**src/rtl/mod_down_pkg.sv**
```systemverilog
// Shared types for the modulo down-counter: FSM encoding and default width.
// Latency: n/a (definitions only).
// Backpressure: n/a.
package mod_down_pkg;

  // Default counter width when the instantiating block does not override it.
  localparam int DEF_WIDTH = 3;

  // Run/idle/done controller states. The encoding is fixed so that the
  // state register reads the same in waveforms across related counters.
  typedef enum logic [1:0] {
    ST_IDLE = 2'd0,
    ST_RUN  = 2'd1,
    ST_DONE = 2'd2
  } state_t;

endpackage : mod_down_pkg

```
**src/rtl/mod_prescaler.sv**
```systemverilog
// Divides clk into a one-cycle tick every PRESCALE enabled cycles.
// Latency: tick is combinational from the internal phase counter and en.
// Backpressure: en low freezes the phase; clr restarts the phase at zero.
module mod_prescaler
  import mod_down_pkg::*;
#(
  parameter int PRESCALE = 4
) (
  input  logic clk,
  input  logic rst,
  input  logic clr,
  input  logic en,
  output logic tick
);

  // PRESCALE=1 still needs a one-bit phase register to stay a legal width.
  localparam int PS_W = (PRESCALE > 1) ? $clog2(PRESCALE) : 1;
  localparam logic [PS_W-1:0] PS_LAST = PS_W'(PRESCALE - 1);

  logic [PS_W-1:0] phase;

  // Tick on the last phase of each period, only while counting is enabled.
  assign tick = en && (phase == PS_LAST);

  // Phase counter: cleared by reset or clr, advances only while enabled.
  always_ff @(posedge clk) begin
    if (rst || clr) begin
      phase <= '0;
    end else if (en) begin
      if (phase == PS_LAST) begin
        phase <= '0;
      end else begin
        phase <= phase + PS_W'(1);
      end
    end
  end

endmodule : mod_prescaler

```
**src/rtl/mod_down_counter.sv**
```systemverilog
// Loadable modulo down-counter/timer with periodic or one-shot mode and a
// registered terminal-count pulse. Optional tick prescaler: MOD_DOWN_PRESCALE_EN.
// Latency: start loads on its edge, first decrement one edge later; tc is
// registered, high in the cycle after the terminal edge.
// Backpressure: none; en low stalls the count, stop aborts to IDLE.
module mod_down_counter
  import mod_down_pkg::*;
#(
  parameter int WIDTH    = DEF_WIDTH,
  parameter int PRESCALE = 4
) (
  input  logic             clk,
  input  logic             rst,
  input  logic             start,
  input  logic             stop,
  input  logic             en,
  input  logic             oneshot,
  input  logic [WIDTH-1:0] mod_val,
  output logic [WIDTH-1:0] count,
  output logic             tc,
  output logic             busy,
  output logic             done
);

  // A prescale below one has no meaningful rate; the counter then never
  // ticks rather than silently running at an unintended speed.
  localparam logic PS_OK = (PRESCALE >= 1);

  state_t state;
  logic   tick;

`ifdef MOD_DOWN_PRESCALE_EN
  logic ps_tick;

  // The divider only advances while actually counting, and restarts its
  // phase on any start or stop so every run sees a full first period.
  mod_prescaler #(
    .PRESCALE (PRESCALE)
  ) u_prescaler (
    .clk  (clk),
    .rst  (rst),
    .clr  (start || stop),
    .en   (en && (state == ST_RUN)),
    .tick (ps_tick)
  );

  assign tick = PS_OK && ps_tick;
`else
  assign tick = PS_OK && en;
`endif

  // Status flags are a pure decode of the state register.
  assign busy = (state == ST_RUN);
  assign done = (state == ST_DONE);

  // Controller and datapath: rst > stop > start > tick.
  always_ff @(posedge clk) begin
    if (rst) begin
      state <= ST_IDLE;
      count <= '0;
      tc    <= 1'b0;
    end else if (stop) begin
      // Abort keeps the count visible for inspection.
      state <= ST_IDLE;
      tc    <= 1'b0;
    end else if (start) begin
      // Restart wins over a coincident terminal tick, so no tc here.
      state <= ST_RUN;
      count <= mod_val;
      tc    <= 1'b0;
    end else begin
      tc <= 1'b0;
      case (state)
        ST_RUN: begin
          if (tick) begin
            if (count != '0) begin
              count <= count - WIDTH'(1);
            end else begin
              tc <= 1'b1;
              if (oneshot) begin
                state <= ST_DONE;
              end else begin
                // mod_val is sampled here, so mid-run edits apply now.
                count <= mod_val;
              end
            end
          end
        end
        ST_DONE: begin
          state <= ST_DONE;
        end
        default: begin
          state <= ST_IDLE;
        end
      endcase
    end
  end

endmodule : mod_down_counter
```
**config.mk**
```make
export PLATFORM = ihp-sg13g2
export DESIGN_NAME = mod_down_counter
export DESIGN_NICKNAME = d
export VERILOG_FILES = /design/src/rtl/mod_down_pkg.sv /design/src/rtl/mod_prescaler.sv /design/src/rtl/mod_down_counter.sv
export SDC_FILE = /design/constraint.sdc
export NUM_CORES = 1
export LEC_CHECK = 0
export BUFFER_PORTS_ARGS = -buffer_cell sg13g2_buf_4
export CAP_MARGIN = 20
export CORE_AREA = 22 22 85 88
export CTS_CLUSTER_DIAMETER = 150
export DETAILED_ROUTE_END_ITERATION = 10
export DIE_AREA = 0 0 107 110
export PLACE_DENSITY = 0.42
export SETUP_SLACK_MARGIN = 0.15
export SLEW_MARGIN = 20
export SYNTH_ARGS = -nofsm -noshare
export SYNTH_HDL_FRONTEND = slang
export SYNTH_SLANG_ARGS = --single-unit
```
**constraint.sdc**
```tcl
create_clock -name clk -period 0.8 [get_ports clk]
set_input_delay 0.16 -clock clk [delete_from_list [all_inputs] [get_ports clk]]
set_output_delay 0.16 -clock clk [all_outputs]
set_load 0.05 [all_outputs]
```
-- Word-level counts from Yosys, hierarchy flattened
Cells that the tools add are included.
- bits in registers: 6
- input port bits: 9
- output and inout bits: 6
- logic and storage cells: 37
- $add $sub $neg: 1
- equality and inequality tests: 9
- multiplexer cells: 11
- bitwise gates (word level): 3
- reductions and logical operators: 9
- operators by type and width (cell ; number):
    2-to-1 mux 3 bit ; 5
    inequality test 3 bit (second input constant) ; 3
    2-to-1 mux 2 bit ; 3
    inequality test 2 bit (second input constant) ; 3
    AND reduction 3 bit ; 2
    OR reduction 5 bit ; 1
    one-hot mux 2 bit (2 select lines) ; 1
    AND reduction 4 bit ; 1
    nonzero test 2 bit ; 2
    inequality test 3 x 2 -> 1 bit (second input constant) ; 1
    inverter 1 bit ; 3
    nonzero test 3 bit ; 1
    OR reduction 3 bit ; 1
    subtractor 3 x 1 -> 3 bit (second input constant) ; 1
    == test 2 x 1 -> 1 bit (second input constant) ; 1
    == test 2 bit (second input constant) ; 1
    2-to-1 mux 1 bit ; 2
    OR reduction 2 bit ; 1

-- Depth between registers and ports, before layout
Gate-level depths: netlist (run 1).
- word-level depth: 5
- gate-level depth with buffers: 6
- gate-level depth less buffers: 5

-- Least setup slack after synthesis (run 1)
Ideal clock, no wire load.
- path type: register to register
- from: register state[0]
- to: register state[1]
- setup time: 140 ps
- arrival time: 945 ps
- required time: 660 ps
- setup slack: -284 ps
- stages on the path, launching flop included: 5
- buffers on the path: 0
- clock period less this slack: 1084 ps
- path through: dfrbpq_1 -> nor2b_1 -> nand4_1 -> nor2b_1 -> nor4_1
- longest elaborated chain between the ends: 3
- elaborated cells between the ends (all ways): 7
- those cells by class: 5 x eq/ne; 1 x mux; 1 x reduce/logical
- ends and longest elaborated chain (element ; RTL line ; source):
    from (decl) ; mod_down_counter.sv:29 ; state_t state;
    from (signal assigned) ; mod_down_counter.sv:59 ; state <= ST_IDLE;
    from (signal assigned) ; mod_down_counter.sv:64 ; state <= ST_IDLE;
    from (signal assigned) ; mod_down_counter.sv:68 ; state <= ST_RUN;
    == test 2 x 1 -> 1 bit * ; n/a ;
    via busy ; mod_down_counter.sv:21 ; output logic busy,
    inequality test 2 bit (no line) ; n/a ;
    AND reduction 3 bit (no line) ; n/a ;
The timed path passes the listed nets; every way through them passes the cells marked *.
A chain may end at the register's enable or synchronous reset.

-- Worst setup path in the final report (run 1)
- from: register state[1]
- to: register count[0]
- longest elaborated chain between the ends: 3
- ends and longest elaborated chain (element ; RTL line ; source):
    == test 2 x 1 -> 1 bit ; mod_down_counter.sv:73 ; case (state)
    nonzero test 2 bit (no line) ; n/a ;
    AND reduction 4 bit (no line) ; n/a ;
    to (signal assigned) ; mod_down_counter.sv:69 ; count <= mod_val;
    to (signal assigned) ; mod_down_counter.sv:77 ; count <= count - WIDTH'(1);
    to (signal assigned) ; mod_down_counter.sv:84 ; count <= mod_val;
    to (decl) ; mod_down_counter.sv:19 ; output logic [WIDTH-1:0] count,
No other way between the ends.

==> results of run 1 <==
==> kinds of logic (layout without fill, tap and decap cells) <==
family	count (synthesis)	after routing
and+or+nand+nor	19	19
AOI/OAI and AO/OA	14	14
other	1	6
DFF	6	6
buffers and inverters	6	43
==> Yosys cell counts, drive strengths merged <==
| library cell | count |
|---|---|
| nand3 | 1 |
| nand2b | 2 |
| dfrbpq | 6 |
| a21oi | 5 |
| nor2 | 1 |
| nand2 | 1 |
| nor2b | 4 |
| nor4 | 3 |
| nand3b | 1 |
| o21ai | 7 |
| tiehi | 1 |
| inv | 5 |
| buf | 1 |
| nor3 | 2 |
| a22oi | 2 |
| nand4 | 1 |
| or2 | 2 |
| and2 | 1 |
==> metrics by stage <==
stage                     cell area, um^2  power (W)  worst slack, ps   util
final                                1280   0.000767            -74.5  0.317
after global routing                 1280   0.000806             -155  0.317
after floorplan                       704   0.000492             -165      -
after global placement                980   0.000555             -102  0.242
after CTS                            1240   0.000767            -56.0  0.308
after detailed placement              980   0.000554             -106  0.242
==> how the worst min path moves through the flow <==
stage,from,end,slack (ps)
after floorplan,rst,count[0]$_SDFFE_PP0P_,210
final,rst,count[0]$_SDFFE_PP0P_,170
after CTS,rst,count[2]$_SDFFE_PP0P_,160
after detailed placement,rst,count[2]$_SDFFE_PP0P_,320
after global placement,rst,count[2]$_SDFFE_PP0P_,320
after global routing,rst,count[0]$_SDFFE_PP0P_,160
==> routing by layer <==
| layer | vias up | global-route usage | routed length, um |
|---|---|---|---|
| Metal5 | - | 0 | 0 |
| Metal4 | 0 | 0 | 13 |
| Metal3 | 4 | 0.0366 | 795 |
| Metal2 | 173 | 0.0560 | 947 |
| Metal1 | 245 | - | - |
==> worst max-delay path, cell delays in order (launching register included) <==
cell and delay [ps]:
dfrbpq_1 180, nand3b_1 140, a21oi_2 90, o21ai_1 70
buf_2 100, o21ai_1 110, a21oi_2 70
==> state kept, by name (all words and copies together), names as in the netlist <==
signal	flops
count	3
state	2
tc	1
==> area by class of cell <==
| cell class | instances | area, um^2 |
|---|---|---|
| Clock buffer | 4 | 34.5 |
| Inverter | 5 | 27.2 |
| Tie cell | 6 | 43.5 |
| Timing Repair Buffer | 34 | 524 |
| Sequential cell | 6 | 301 |
| Fill cell | 263 | 2760 |
| Multi-Input combinational cell | 33 | 350 |
==> repair_timing <==
item | CTS | global route
pin swaps | 7 | 5
resized for setup | 23 | 5
endpoints found under the setup margin | 11 | 11
setup buffers | 6 | 3
==> power groups by stage <==
stage | Clock, W | Combinational (W) | Sequential (W)
2_1_floorplan | 0 | 0.0000460 | 0.000446
3_3_place_gp | 0 | 0.000126 | 0.000429
3_5_place_dp | 0 | 0.000125 | 0.000429
4_1_cts | 0.000162 | 0.000179 | 0.000426
5_1_grt | 0.000180 | 0.000201 | 0.000426
6_report | 0.000155 | 0.000186 | 0.000426
==> results.rst, run 1 <==
.. list-table::
   :header-rows: 1

   * - Metric
     - Value
   * - Height of the die
     - 110 um
   * - Core outline area
     - 4040 um^2
   * - Part of the Yosys area used for sequential elements
     - 0.449
   * - Status
     - complete, but fails checks
   * - Mapped cell area
     - 655 um^2
   * - Period utilisation layout
     - 1.09
   * - CTS H-Tree Depth
     - 1
   * - Failing checks
     - setup timing
   * - Clock buffer count from CTS
     - 3
   * - IO buf count
     - 14
   * - Mux share of post-synthesis cell area
     - 0
   * - Via count of the first global-routing pass
     - 469
   * - Register bit count reported by yosys
     - 6
   * - Cell row count
     - 17
   * - Skew final
     - 1.62 ps
   * - Antenna Cells
     - 0
   * - Number of placed instances with taps included
     - 75
   * - Synthesized instance count
     - 46
   * - Worst Path Class, Setup
     - reg2reg
   * - Global-route total usage across every layer
     - 0.0226
   * - Routed via count divided by cell count
     - 4.80
   * - Capturing element of the worst setup path
     - count[0]$_SDFFE_PP0P_
   * - Final HPWL DP
     - 1390 um
   * - Part of the power in combinational logic
     - 0.243
   * - Relative contribution of the clock network to total power
     - 0.202
   * - Sort of element at the start of the critical path
     - register
   * - Routability-driven placement congestion ratio
     - 0.477
   * - Portion of synthesized cell area occupied by the leading cell type
     - 0.449
   * - Final cell count without fillers
     - 88
   * - Final hold violation count
     - 0
   * - Most common library cell in the layout ignoring fill and taps
     - buf_2
   * - Leakage power figure
     - 186 nW
   * - Shortest clock period the worst path allows after layout
     - 874 ps
   * - Worst slew margin relative to its limit
     - 0.950
   * - Post-Syn Area per Cell
     - 14.2 um^2
   * - Number of pins with negative max-slew slack in the final report
     - 0
   * - Die Area
     - 11800 um^2
   * - Count of different cell masters after synthesis
     - 19
   * - Clock latency on the worst-skew pair
     - 140 ps
   * - Worst min path class
     - in2reg
   * - Die Width
     - 107 um
   * - Worst Hold Margin
     - 167 ps
   * - Highest fanout seen on the critical path
     - 5
   * - Number of DRC markers after the initial detailed-route iteration
     - 17
   * - Number of antenna violations at the first check in global routing
     - 0
   * - Antenna-violating nets left
     - 0
   * - Total congestion overflow after global routing
     - 0
   * - Clock tree from TritonCTS
     - done
   * - Share of synthesized cell area in and, or, nand and nor gates
     - 0.285
   * - Share of the synthesized area in compound gates (AO/OA/AOI/OAI)
     - 0.199
   * - R2R Setup Slk
     - -70 ps
   * - Element type at the critical path end
     - register
   * - Least setup slack across all paths after layout
     - -74.5 ps
   * - Largest family of logic cells by synthesized area
     - simple AND/OR/NAND/NOR gates
   * - P per Cell Area
     - 599 nW/um^2
   * - Upper clock frequency limit
     - 1140 MHz
   * - Int Power
     - 0.000614 W
   * - Crit. Startpoint
     - state[1]$_SDFFE_PP0P_
   * - Sw frac
     - 0.200
   * - Net switching power figure
     - 0.000153 W
   * - Number of maximum-capacitance constraint violations
     - 0
   * - Reg-to-reg critical path endpoint
     - count[0]$_SDFFE_PP0P_
   * - Detailed-route via count
     - 422
   * - Crit path arrival time
     - 900 ps
   * - Post-route setup TNS
     - -408 ps
   * - RR Startpoint
     - state[1]$_SDFFE_PP0P_
   * - Hold Path Stages
     - 2
   * - CTS clock-pin slew for the worst setup and hold paths
     - 40 ps
   * - Pre-antenna DRT Iters
     - 2
   * - Maximum number of buffers from clock root to sink
     - 2
   * - Area share of xor/xnor cells in the synthesized design
     - 0
   * - WL/cell
     - 20.0 um
   * - Worst Max-Slew Pin Slew
     - 124 ps
   * - RSZ-0062 raised after global routing
     - true
   * - Fraction of final layout cells with drive strength greater than 1
     - 0.455
   * - DRC errors left
     - 0
   * - Number of max-fanout violations in the final report
     - 0
   * - Final Routed Wirelength
     - 1760 um
   * - Cts hold-fix bufs
     - 0
   * - Layout area overhead
     - 95.6%
   * - Leading cell types in the layout, fill and taps excluded
     - buf_2, buf_1, buf_4
   * - Top-level port count
     - 15
   * - Maximum number of pins on one net before global-route repair
     - 8
   * - Number of cell instances on the worst register-to-register path
     - 6
   * - Worst voltage drop across the vdd grid
     - 0.00140 V
   * - Wire length of the first global-routing pass
     - 2840 um
   * - Number of well-tap cells placed
     - 0
   * - Cell type contributing the most total cell area after synthesis
     - dfrbpq_1
   * - Setup-failing EPs final
     - 7
   * - Root buf cell
     - buf_2
   * - Net count of the finished layout
     - 98
   * - Number of warnings issued by yosys
     - 1
   * - Number of clock sinks seen by CTS
     - 6
   * - Initial standard-cell utilization of the core
     - 0.162
   * - Leading cell types by total area after synthesis
     - dfrbpq_1, o21ai_1, a21oi_1
   * - Required time at the endpoint of the critical path
     - 830 ps
   * - Sequential cell fraction of total power
     - 0.555
(Power assumes the default switching activity.)
==> inputs of run 2 (changes only) <==
--- a/config.mk
+++ b/config.mk
@@ -17,3 +17,4 @@
 export SYNTH_ARGS = -nofsm -noshare
 export SYNTH_HDL_FRONTEND = slang
 export SYNTH_SLANG_ARGS = --single-unit
+export TNS_END_PERCENT = 5
==> results.rst, run 2 (synthesis results as in run 1) <==
.. list-table::
   :header-rows: 1

   * - Metric
     - Value
   * - Final cell count without fillers
     - 79 (was 88)
   * - Upper clock frequency limit
     - 1100 MHz (was 1140 MHz)
   * - Registers with the most flip-flops
     - count: 3 flops, state: 2 flops, tc: 1 flops (unchanged)
   * - Least setup slack across all paths after layout
     - -112 ps (was -74.5 ps)
   * - Detailed-route via count
     - 403 (was 422)
   * - RSZ-0062 raised after global routing
     - true (unchanged)
   * - Initial standard-cell utilization of the core
     - 0.162 (unchanged)
   * - Wire length of the first global-routing pass
     - 2650 um (was 2840 um)
   * - Minimum setup slack after placement
     - -116 ps (was -106 ps)
   * - Number of DRC markers after the initial detailed-route iteration
     - 35 (was 17)
   * - Final hold violation count
     - 0 (unchanged)
   * - Filler Cells Inserted
     - 291 (was 263)
   * - Crit path arrival time
     - 930 ps (was 900 ps)
   * - Clock tree from TritonCTS
     - done (unchanged)
   * - Maximum number of buffers from clock root to sink
     - 2 (unchanged)
   * - Antenna Cells
     - 0 (unchanged)
   * - Number of max-fanout violations in the final report
     - 0 (unchanged)
   * - Final Routed Wirelength
     - 1640 um (was 1760 um)
   * - Number of maximum-capacitance constraint violations
     - 0 (unchanged)
   * - Routed length on Metal2
     - 768 um (was 947 um)
   * - Layout area overhead
     - 64.8% (was 95.6%)
   * - DR WL Metal4
     - 29 um (was 13 um)
   * - Number of placed instances with taps included
     - 75 (unchanged)
   * - Worst Max-Slew Pin Slew
     - 229 ps (was 124 ps)
   * - Post CTS Setup Buffer Count
     - 0 (was 6)
   * - Number of antenna violations at the first check in global routing
     - 0 (unchanged)
   * - Metal3 wire len
     - 846 um (was 795 um)
   * - Highest fanout seen on the critical path
     - 5 (unchanged)
   * - Number of clock sinks seen by CTS
     - 6 (unchanged)
   * - Net count of the finished layout
     - 89 (was 98)
   * - Required time at the endpoint of the critical path
     - 820 ps (was 830 ps)
   * - Pre-antenna DRT Iters
     - 4 (was 2)
   * - Failing checks
     - setup timing (unchanged)
   * - Maximum number of pins on one net before global-route repair
     - 8 (unchanged)
   * - DRC errors left
     - 0 (unchanged)
   * - Status
     - complete, but fails checks (unchanged)
   * - Leakage power figure
     - 191 nW (was 186 nW)
   * - Worst slew margin relative to its limit
     - 0.909 (was 0.950)
   * - Cts hold-fix bufs
     - 0 (unchanged)
   * - Shortest clock period the worst path allows after layout
     - 912 ps (was 874 ps)
   * - Height of the die
     - 110 um (unchanged)
   * - Fraction of final layout cells with drive strength greater than 1
     - 0.380 (was 0.455)
   * - P per Cell Area
     - 673 nW/um^2 (was 599 nW/um^2)
   * - WL/cell
     - 20.8 um (was 20.0 um)
   * - Final Core Density
     - 0.267 (was 0.317)
   * - Final total power
     - 0.000727 W (was 0.000767 W)
   * - Setup-failing EPs final
     - 6 (was 7)
   * - Skew final
     - 10.2 ps (was 1.62 ps)
   * - Sort of element at the start of the critical path
     - register (unchanged)
   * - Number of pins with negative max-slew slack in the final report
     - 0 (unchanged)
   * - Global-route total usage across every layer
     - 0.0213 (was 0.0226)
   * - Worst min path class
     - in2reg (unchanged)
   * - Leading cell types in the layout, fill and taps excluded
     - buf_4, buf_1, o21ai_1 (was buf_2, buf_1, buf_4)
   * - Flip-flop count of the largest register after layout
     - 3 (unchanged)
   * - Final HPWL DP
     - 1420 um (was 1390 um)
   * - IO buf count
     - 14 (unchanged)
   * - Top-level port count
     - 15 (unchanged)
   * - Cell row count
     - 17 (unchanged)
   * - Worst Path Class, Setup
     - reg2reg (unchanged)
   * - Die Area
     - 11800 um^2 (unchanged)
   * - Worst Hold Margin
     - 155 ps (was 167 ps)
   * - Routability-driven placement congestion ratio
     - 0.482 (was 0.477)
   * - Number of well-tap cells placed
     - 0 (unchanged)
   * - Die Width
     - 107 um (unchanged)
   * - Biggest register
     - count (unchanged)
   * - Root buf cell
     - buf_2 (unchanged)
   * - CTS H-Tree Depth
     - 1 (unchanged)
   * - Routed via count divided by cell count
     - 5.10 (was 4.80)
   * - CTS clock-pin slew for the worst setup and hold paths
     - 50 ps (was 40 ps)
   * - Worst voltage drop across the vdd grid
     - 0.00148 V (was 0.00140 V)
   * - Clock buffer count from CTS
     - 3 (unchanged)
   * - Via count of the first global-routing pass
     - 417 (was 469)
   * - Clock latency on the worst-skew pair
     - 150 ps (was 140 ps)
   * - Most common library cell in the layout ignoring fill and taps
     - buf_4 (was buf_2)
   * - Period utilisation layout
     - 1.14 (was 1.09)
   * - Core outline area
     - 4040 um^2 (unchanged)
   * - Element type at the critical path end
     - register (unchanged)
   * - Antenna-violating nets left
     - 0 (unchanged)
   * - Total congestion overflow after global routing
     - 0 (unchanged)
-- run 2: cell types whose count changed in the layout (fill, tap and decap cells not counted), sizes merged --
| cell | change |
|---|---|
| buf | -9 |
-- run 2: area by class of cell --
class                           instances  area [um^2]  area share
Multi-Input combinational cell         33          330       0.306
Sequential cell                         6          303       0.281
Clock buffer                            4         34.5      0.0319
Inverter                                5         27.2      0.0252
Timing Repair Buffer                   25          341       0.316
Tie cell                                6         43.5      0.0403
-- run 2: stage by stage --
stage               TNS (ps)  cell area (um^2)
detailed placement      -366               978
floorplan               -581               700
global placement        -320               978
CTS                     -490              1070
global route           -1050              1080
finish                  -445              1080
-- run 2: where the power goes --
part | switching [W] | internal [W] | total [W]
Sequential | 0.00000367 | 0.000421 | 0.000425
Combinational | 0.0000711 | 0.0000691 | 0.000140
Clock | 0.0000739 | 0.0000877 | 0.000162
-- run 2: worst max-delay path, stage by stage, from the launching register on --
cell      delay, ps
dfrbpq_2        190
nand3b_1        140
a21oi_2          80
o21ai_1         140
o21ai_1         120
nor2b_1         110
-- run 2: worst paths after layout --
check | startpoint | slack [ps] | to | cells after the start
worst min register to register | count[0]$_SDFFE_PP0P_ | 410 | count[0]$_SDFFE_PP0P_ | 3
worst min-delay path | rst | 150 | count[1]$_SDFFE_PP0P_ | 2
worst max-delay path | state[1]$_SDFFE_PP0P_ | -110 | count[2]$_SDFFE_PP0P_ | 5
worst max register to register | state[1]$_SDFFE_PP0P_ | -110 | count[2]$_SDFFE_PP0P_ | 5
-- run 2: routing by layer --
metal | GRT usage | share of wire | up-vias
Metal1 | - | - | 224
Metal2 | 0.0494 | 0.47 | 173
Metal3 | 0.0369 | 0.51 | 6
Metal4 | 0 | 0.018 | 0
Metal5 | 0 | 0 | -
-- run 2: timing repair --
| item | in CTS | in global routing |
|---|---|---|
| pin swaps | 1 | 2 |
| setup endpoints to repair | 11 | 11 |
| gates resized for setup | 8 | 4 |
==> inputs of run 3 (changes only) <==
--- a/config.mk
+++ b/config.mk
@@ -12,6 +12,7 @@
 export DETAILED_ROUTE_END_ITERATION = 10
 export DIE_AREA = 0 0 107 110
 export PLACE_DENSITY = 0.42
+export RECOVER_POWER = 50
 export SETUP_SLACK_MARGIN = 0.15
 export SLEW_MARGIN = 20
 export SYNTH_ARGS = -nofsm -noshare
==> constraint.sdc (replaced) <==
create_clock -name clk -period 0.8 [get_ports clk]
set_input_delay 0.08 -clock clk [delete_from_list [all_inputs] [get_ports clk]]
set_output_delay 0.08 -clock clk [all_outputs]
set_load 0.05 [all_outputs]
==> results.rst, run 3 (synthesis results as in run 1) <==
.. list-table::
   :header-rows: 1

   * - Metric
     - Value
   * - Worst voltage drop across the vdd grid
     - 0.00409 V (was 0.00148 V)
   * - Worst Max-Slew Pin Slew
     - 219 ps (was 229 ps)
   * - Worst slew margin relative to its limit
     - 0.913 (was 0.909)
   * - Crit path arrival time
     - 930 ps (about the same)
   * - Storage cell area
     - 301 um^2 (was 303 um^2)
   * - Upper clock frequency limit
     - 1100 MHz (about the same)
   * - Pre-antenna DRT Iters
     - 3 (was 4)
   * - Clock buffer count from CTS
     - 3 (unchanged)
   * - Cell row count
     - 17 (unchanged)
   * - Cts hold-fix bufs
     - 0 (unchanged)
   * - Worst min path class
     - in2reg (unchanged)
   * - IO buf count
     - 14 (unchanged)
   * - Antenna Cells
     - 0 (unchanged)
   * - Reg-to-reg critical path endpoint
     - count[1]$_SDFFE_PP0P_ (was count[2]$_SDFFE_PP0P_)
   * - Post-route setup TNS
     - -371 ps (was -445 ps)
   * - Worst Path Class, Setup
     - reg2reg (unchanged)
   * - Highest fanout seen on the critical path
     - 4 (was 5)
   * - Core outline area
     - 4040 um^2 (unchanged)
   * - Wire length of the first global-routing pass
     - 2720 um (was 2650 um)
   * - Final hold violation count
     - 0 (unchanged)
   * - Via count of the first global-routing pass
     - 458 (was 417)
   * - Hold Path Stages
     - 2 (unchanged)
   * - Element type at the critical path end
     - register (unchanged)
   * - CTS clock-pin slew for the worst setup and hold paths
     - 50 ps (about the same)
   * - Number of well-tap cells placed
     - 0 (unchanged)
   * - Maximum number of buffers from clock root to sink
     - 2 (unchanged)
   * - Routability-driven placement congestion ratio
     - 0.482 (about the same)
   * - RR Startpoint
     - count[1]$_SDFFE_PP0P_ (was state[1]$_SDFFE_PP0P_)
   * - Critical Path, Cell by Cell
     - nor3_2, a21oi_2, o21ai_1, buf_2, nand2_1, a21oi_2 (was nand3b_1, a21oi_2, o21ai_1, o21ai_1, nor2b_1)
   * - Worst path max stage delay
     - 190 ps (about the same)
   * - Number of antenna violations at the first check in global routing
     - 0 (unchanged)
   * - CTS H-Tree Depth
     - 1 (unchanged)
   * - Failing checks
     - setup timing (unchanged)
   * - Detailed-route via count
     - 421 (was 403)
   * - Number of max-fanout violations in the final report
     - 0 (unchanged)
   * - Final Routed Wirelength
     - 1680 um (was 1640 um)
   * - Number of maximum-capacitance constraint violations
     - 0 (unchanged)
   * - Number of clock sinks seen by CTS
     - 6 (unchanged)
   * - Final total power
     - 0.000730 W (was 0.000727 W)
   * - WL/cell
     - 20.3 um (was 20.8 um)
   * - Least setup slack across all paths after layout
     - -105 ps (was -112 ps)
   * - Sort of element at the start of the critical path
     - register (unchanged)
   * - Number of cell instances on the worst register-to-register path
     - 6 (was 5)
   * - Number of placed instances with taps included
     - 76 (was 75)
   * - Critical path buffers and inverters
     - 1 (was 0)
   * - Clock latency on the worst-skew pair
     - 150 ps (about the same)
   * - Clock tree from TritonCTS
     - done (unchanged)
   * - Slowest cell on crit path
     - dfrbpq_2 (unchanged)
   * - Fraction of final layout cells with drive strength greater than 1
     - 0.398 (was 0.380)
   * - Source of the worst hold timing path
     - rst (unchanged)
   * - Biggest register
     - count (unchanged)
   * - Initial standard-cell utilization of the core
     - 0.162 (unchanged)
   * - Net count of the finished layout
     - 93 (was 89)
   * - Critical path's most frequent cell
     - a21oi_2 (was o21ai_1)
   * - Number of DRC markers after the initial detailed-route iteration
     - 36 (was 35)
   * - Root buf cell
     - buf_2 (unchanged)
   * - Multi-input gate area
     - 347 um^2 (was 330 um^2)
   * - Worst Hold Margin
     - 84.2 ps (was 155 ps)
   * - Flip-flop count of the largest register after layout
     - 3 (unchanged)
   * - Registers with the most flip-flops
     - count: 3 flops, state: 2 flops, tc: 1 flops (unchanged)
   * - Endpoint of the worst hold path
     - count[2]$_SDFFE_PP0P_ (was count[1]$_SDFFE_PP0P_)
   * - R2R Setup Slk
     - -110 ps (about the same)
   * - Routed via count divided by cell count
     - 5.07 (was 5.10)
   * - Global-route total usage across every layer
     - 0.0218 (was 0.0213)
   * - Layout area overhead
     - 69.0% (was 64.8%)
   * - Height of the die
     - 110 um (unchanged)
   * - Number of pins with negative max-slew slack in the final report
     - 0 (unchanged)
   * - DRC errors left
     - 0 (unchanged)
   * - Die Area
     - 11800 um^2 (unchanged)
   * - Leakage power figure
     - 189 nW (was 191 nW)
   * - Shortest clock period the worst path allows after layout
     - 905 ps (was 912 ps)
   * - Required time at the endpoint of the critical path
     - 820 ps (about the same)
   * - Filler Cells Inserted
     - 293 (was 291)
   * - Final cell count without fillers
     - 83 (was 79)
   * - Leading cell types in the layout, fill and taps excluded
     - buf_2, buf_1, buf_4 (was buf_4, buf_1, o21ai_1)
   * - Skew final
     - 7.24 ps (was 10.2 ps)
   * - Total congestion overflow after global routing
     - 0 (unchanged)
   * - Final HPWL DP
     - 1400 um (was 1420 um)
   * - Status
     - complete, but fails checks (unchanged)
   * - Period utilisation layout
     - 1.13 (was 1.14)
   * - P per Cell Area
     - 659 nW/um^2 (was 673 nW/um^2)
   * - RSZ-0062 raised after global routing
     - true (unchanged)
   * - Cell type group with the largest total delay on the critical path
     - compound AO/OA/AOI/OAI gates (unchanged)
   * - Setup-failing EPs final
     - 6 (unchanged)
   * - Top-level port count
     - 15 (unchanged)
   * - Antenna-violating nets left
     - 0 (unchanged)
   * - Maximum number of pins on one net before global-route repair
     - 8 (unchanged)
   * - Die Width
     - 107 um (unchanged)
-- run 3: cell count changes in the layout (fill, tap and decap cells not counted) --
| cell | before | now |
|---|---|---|
| a21oi_2 | 1 | 2 |
| dfrbpq_2 | 5 | 4 |
| nor4_1 | 3 | 2 |
| buf_8 | 5 | 4 |
| nor4_2 | 0 | 1 |
| buf_1 | 8 | 10 |
| buf_4 | 10 | 9 |
| dfrbpq_1 | 1 | 2 |
| a21oi_1 | 4 | 3 |
| buf_2 | 6 | 10 |
-- run 3: area by class of cell --
cell class | instances | share of cell area
Clock buffer | 4 | 0.0311
Inverter | 5 | 0.0246
Multi-Input combinational cell | 33 | 0.313
Sequential cell | 6 | 0.272
Tie cell | 6 | 0.0393
Timing Repair Buffer | 29 | 0.320
-- run 3: worst max-delay path by stage --
stage | start | endpoint | slack, ps | cells past startpoint
finish | count[1]$_SDFFE_PP0P_ | count[1]$_SDFFE_PP0P_ | -110 | 6
global route | state[1]$_SDFFE_PP0P_ | count[1]$_SDFFE_PP0P_ | -170 | 6
CTS | count[1]$_SDFFE_PP0P_ | count[1]$_SDFFE_PP0P_ | -70 | 6
detailed placement | count[2]$_SDFFE_PP0P_ | count[1]$_SDFFE_PP0P_ | -90 | 5
global placement | count[2]$_SDFFE_PP0P_ | state[1]$_SDFFE_PP0P_ | -90 | 5
floorplan | count[0]$_SDFFE_PP0P_ | count[0]$_SDFFE_PP0P_ | -170 | 5
-- run 3: metrics by stage --
stage | cell area, um^2 | utilization | setup WS (ps)
floorplan | 700 | - | -166
global placement | 985 | 0.244 | -92.9
detailed placement | 985 | 0.244 | -91.4
CTS | 1090 | 0.270 | -70.5
global route | 1110 | 0.274 | -172
finish | 1110 | 0.274 | -105
-- run 3: what timing repair did --
item	4_1_cts	5_1_grt
pin swaps	6	3
setup buffers	3	0
endpoints found under the setup margin	10	11
resized for setup	9	4
hold endpoints to repair	0	0
-- run 3: power by group --
part | switching, W | internal, W | total [W]
clock network | 0.0000719 | 0.0000877 | 0.000160
logic | 0.0000738 | 0.0000711 | 0.000145
registers | 0.00000415 | 0.000421 | 0.000425
-- run 3: routing by layer --
| layer | wire length, um | track usage | vias to the layer above |
|---|---|---|---|
| Metal4 | 36 | 0 | 0 |
| Metal2 | 742 | 0.0519 | 182 |
| Metal5 | 0 | 0 | - |
| Metal3 | 905 | 0.0369 | 7 |
| Metal1 | - | - | 232 |
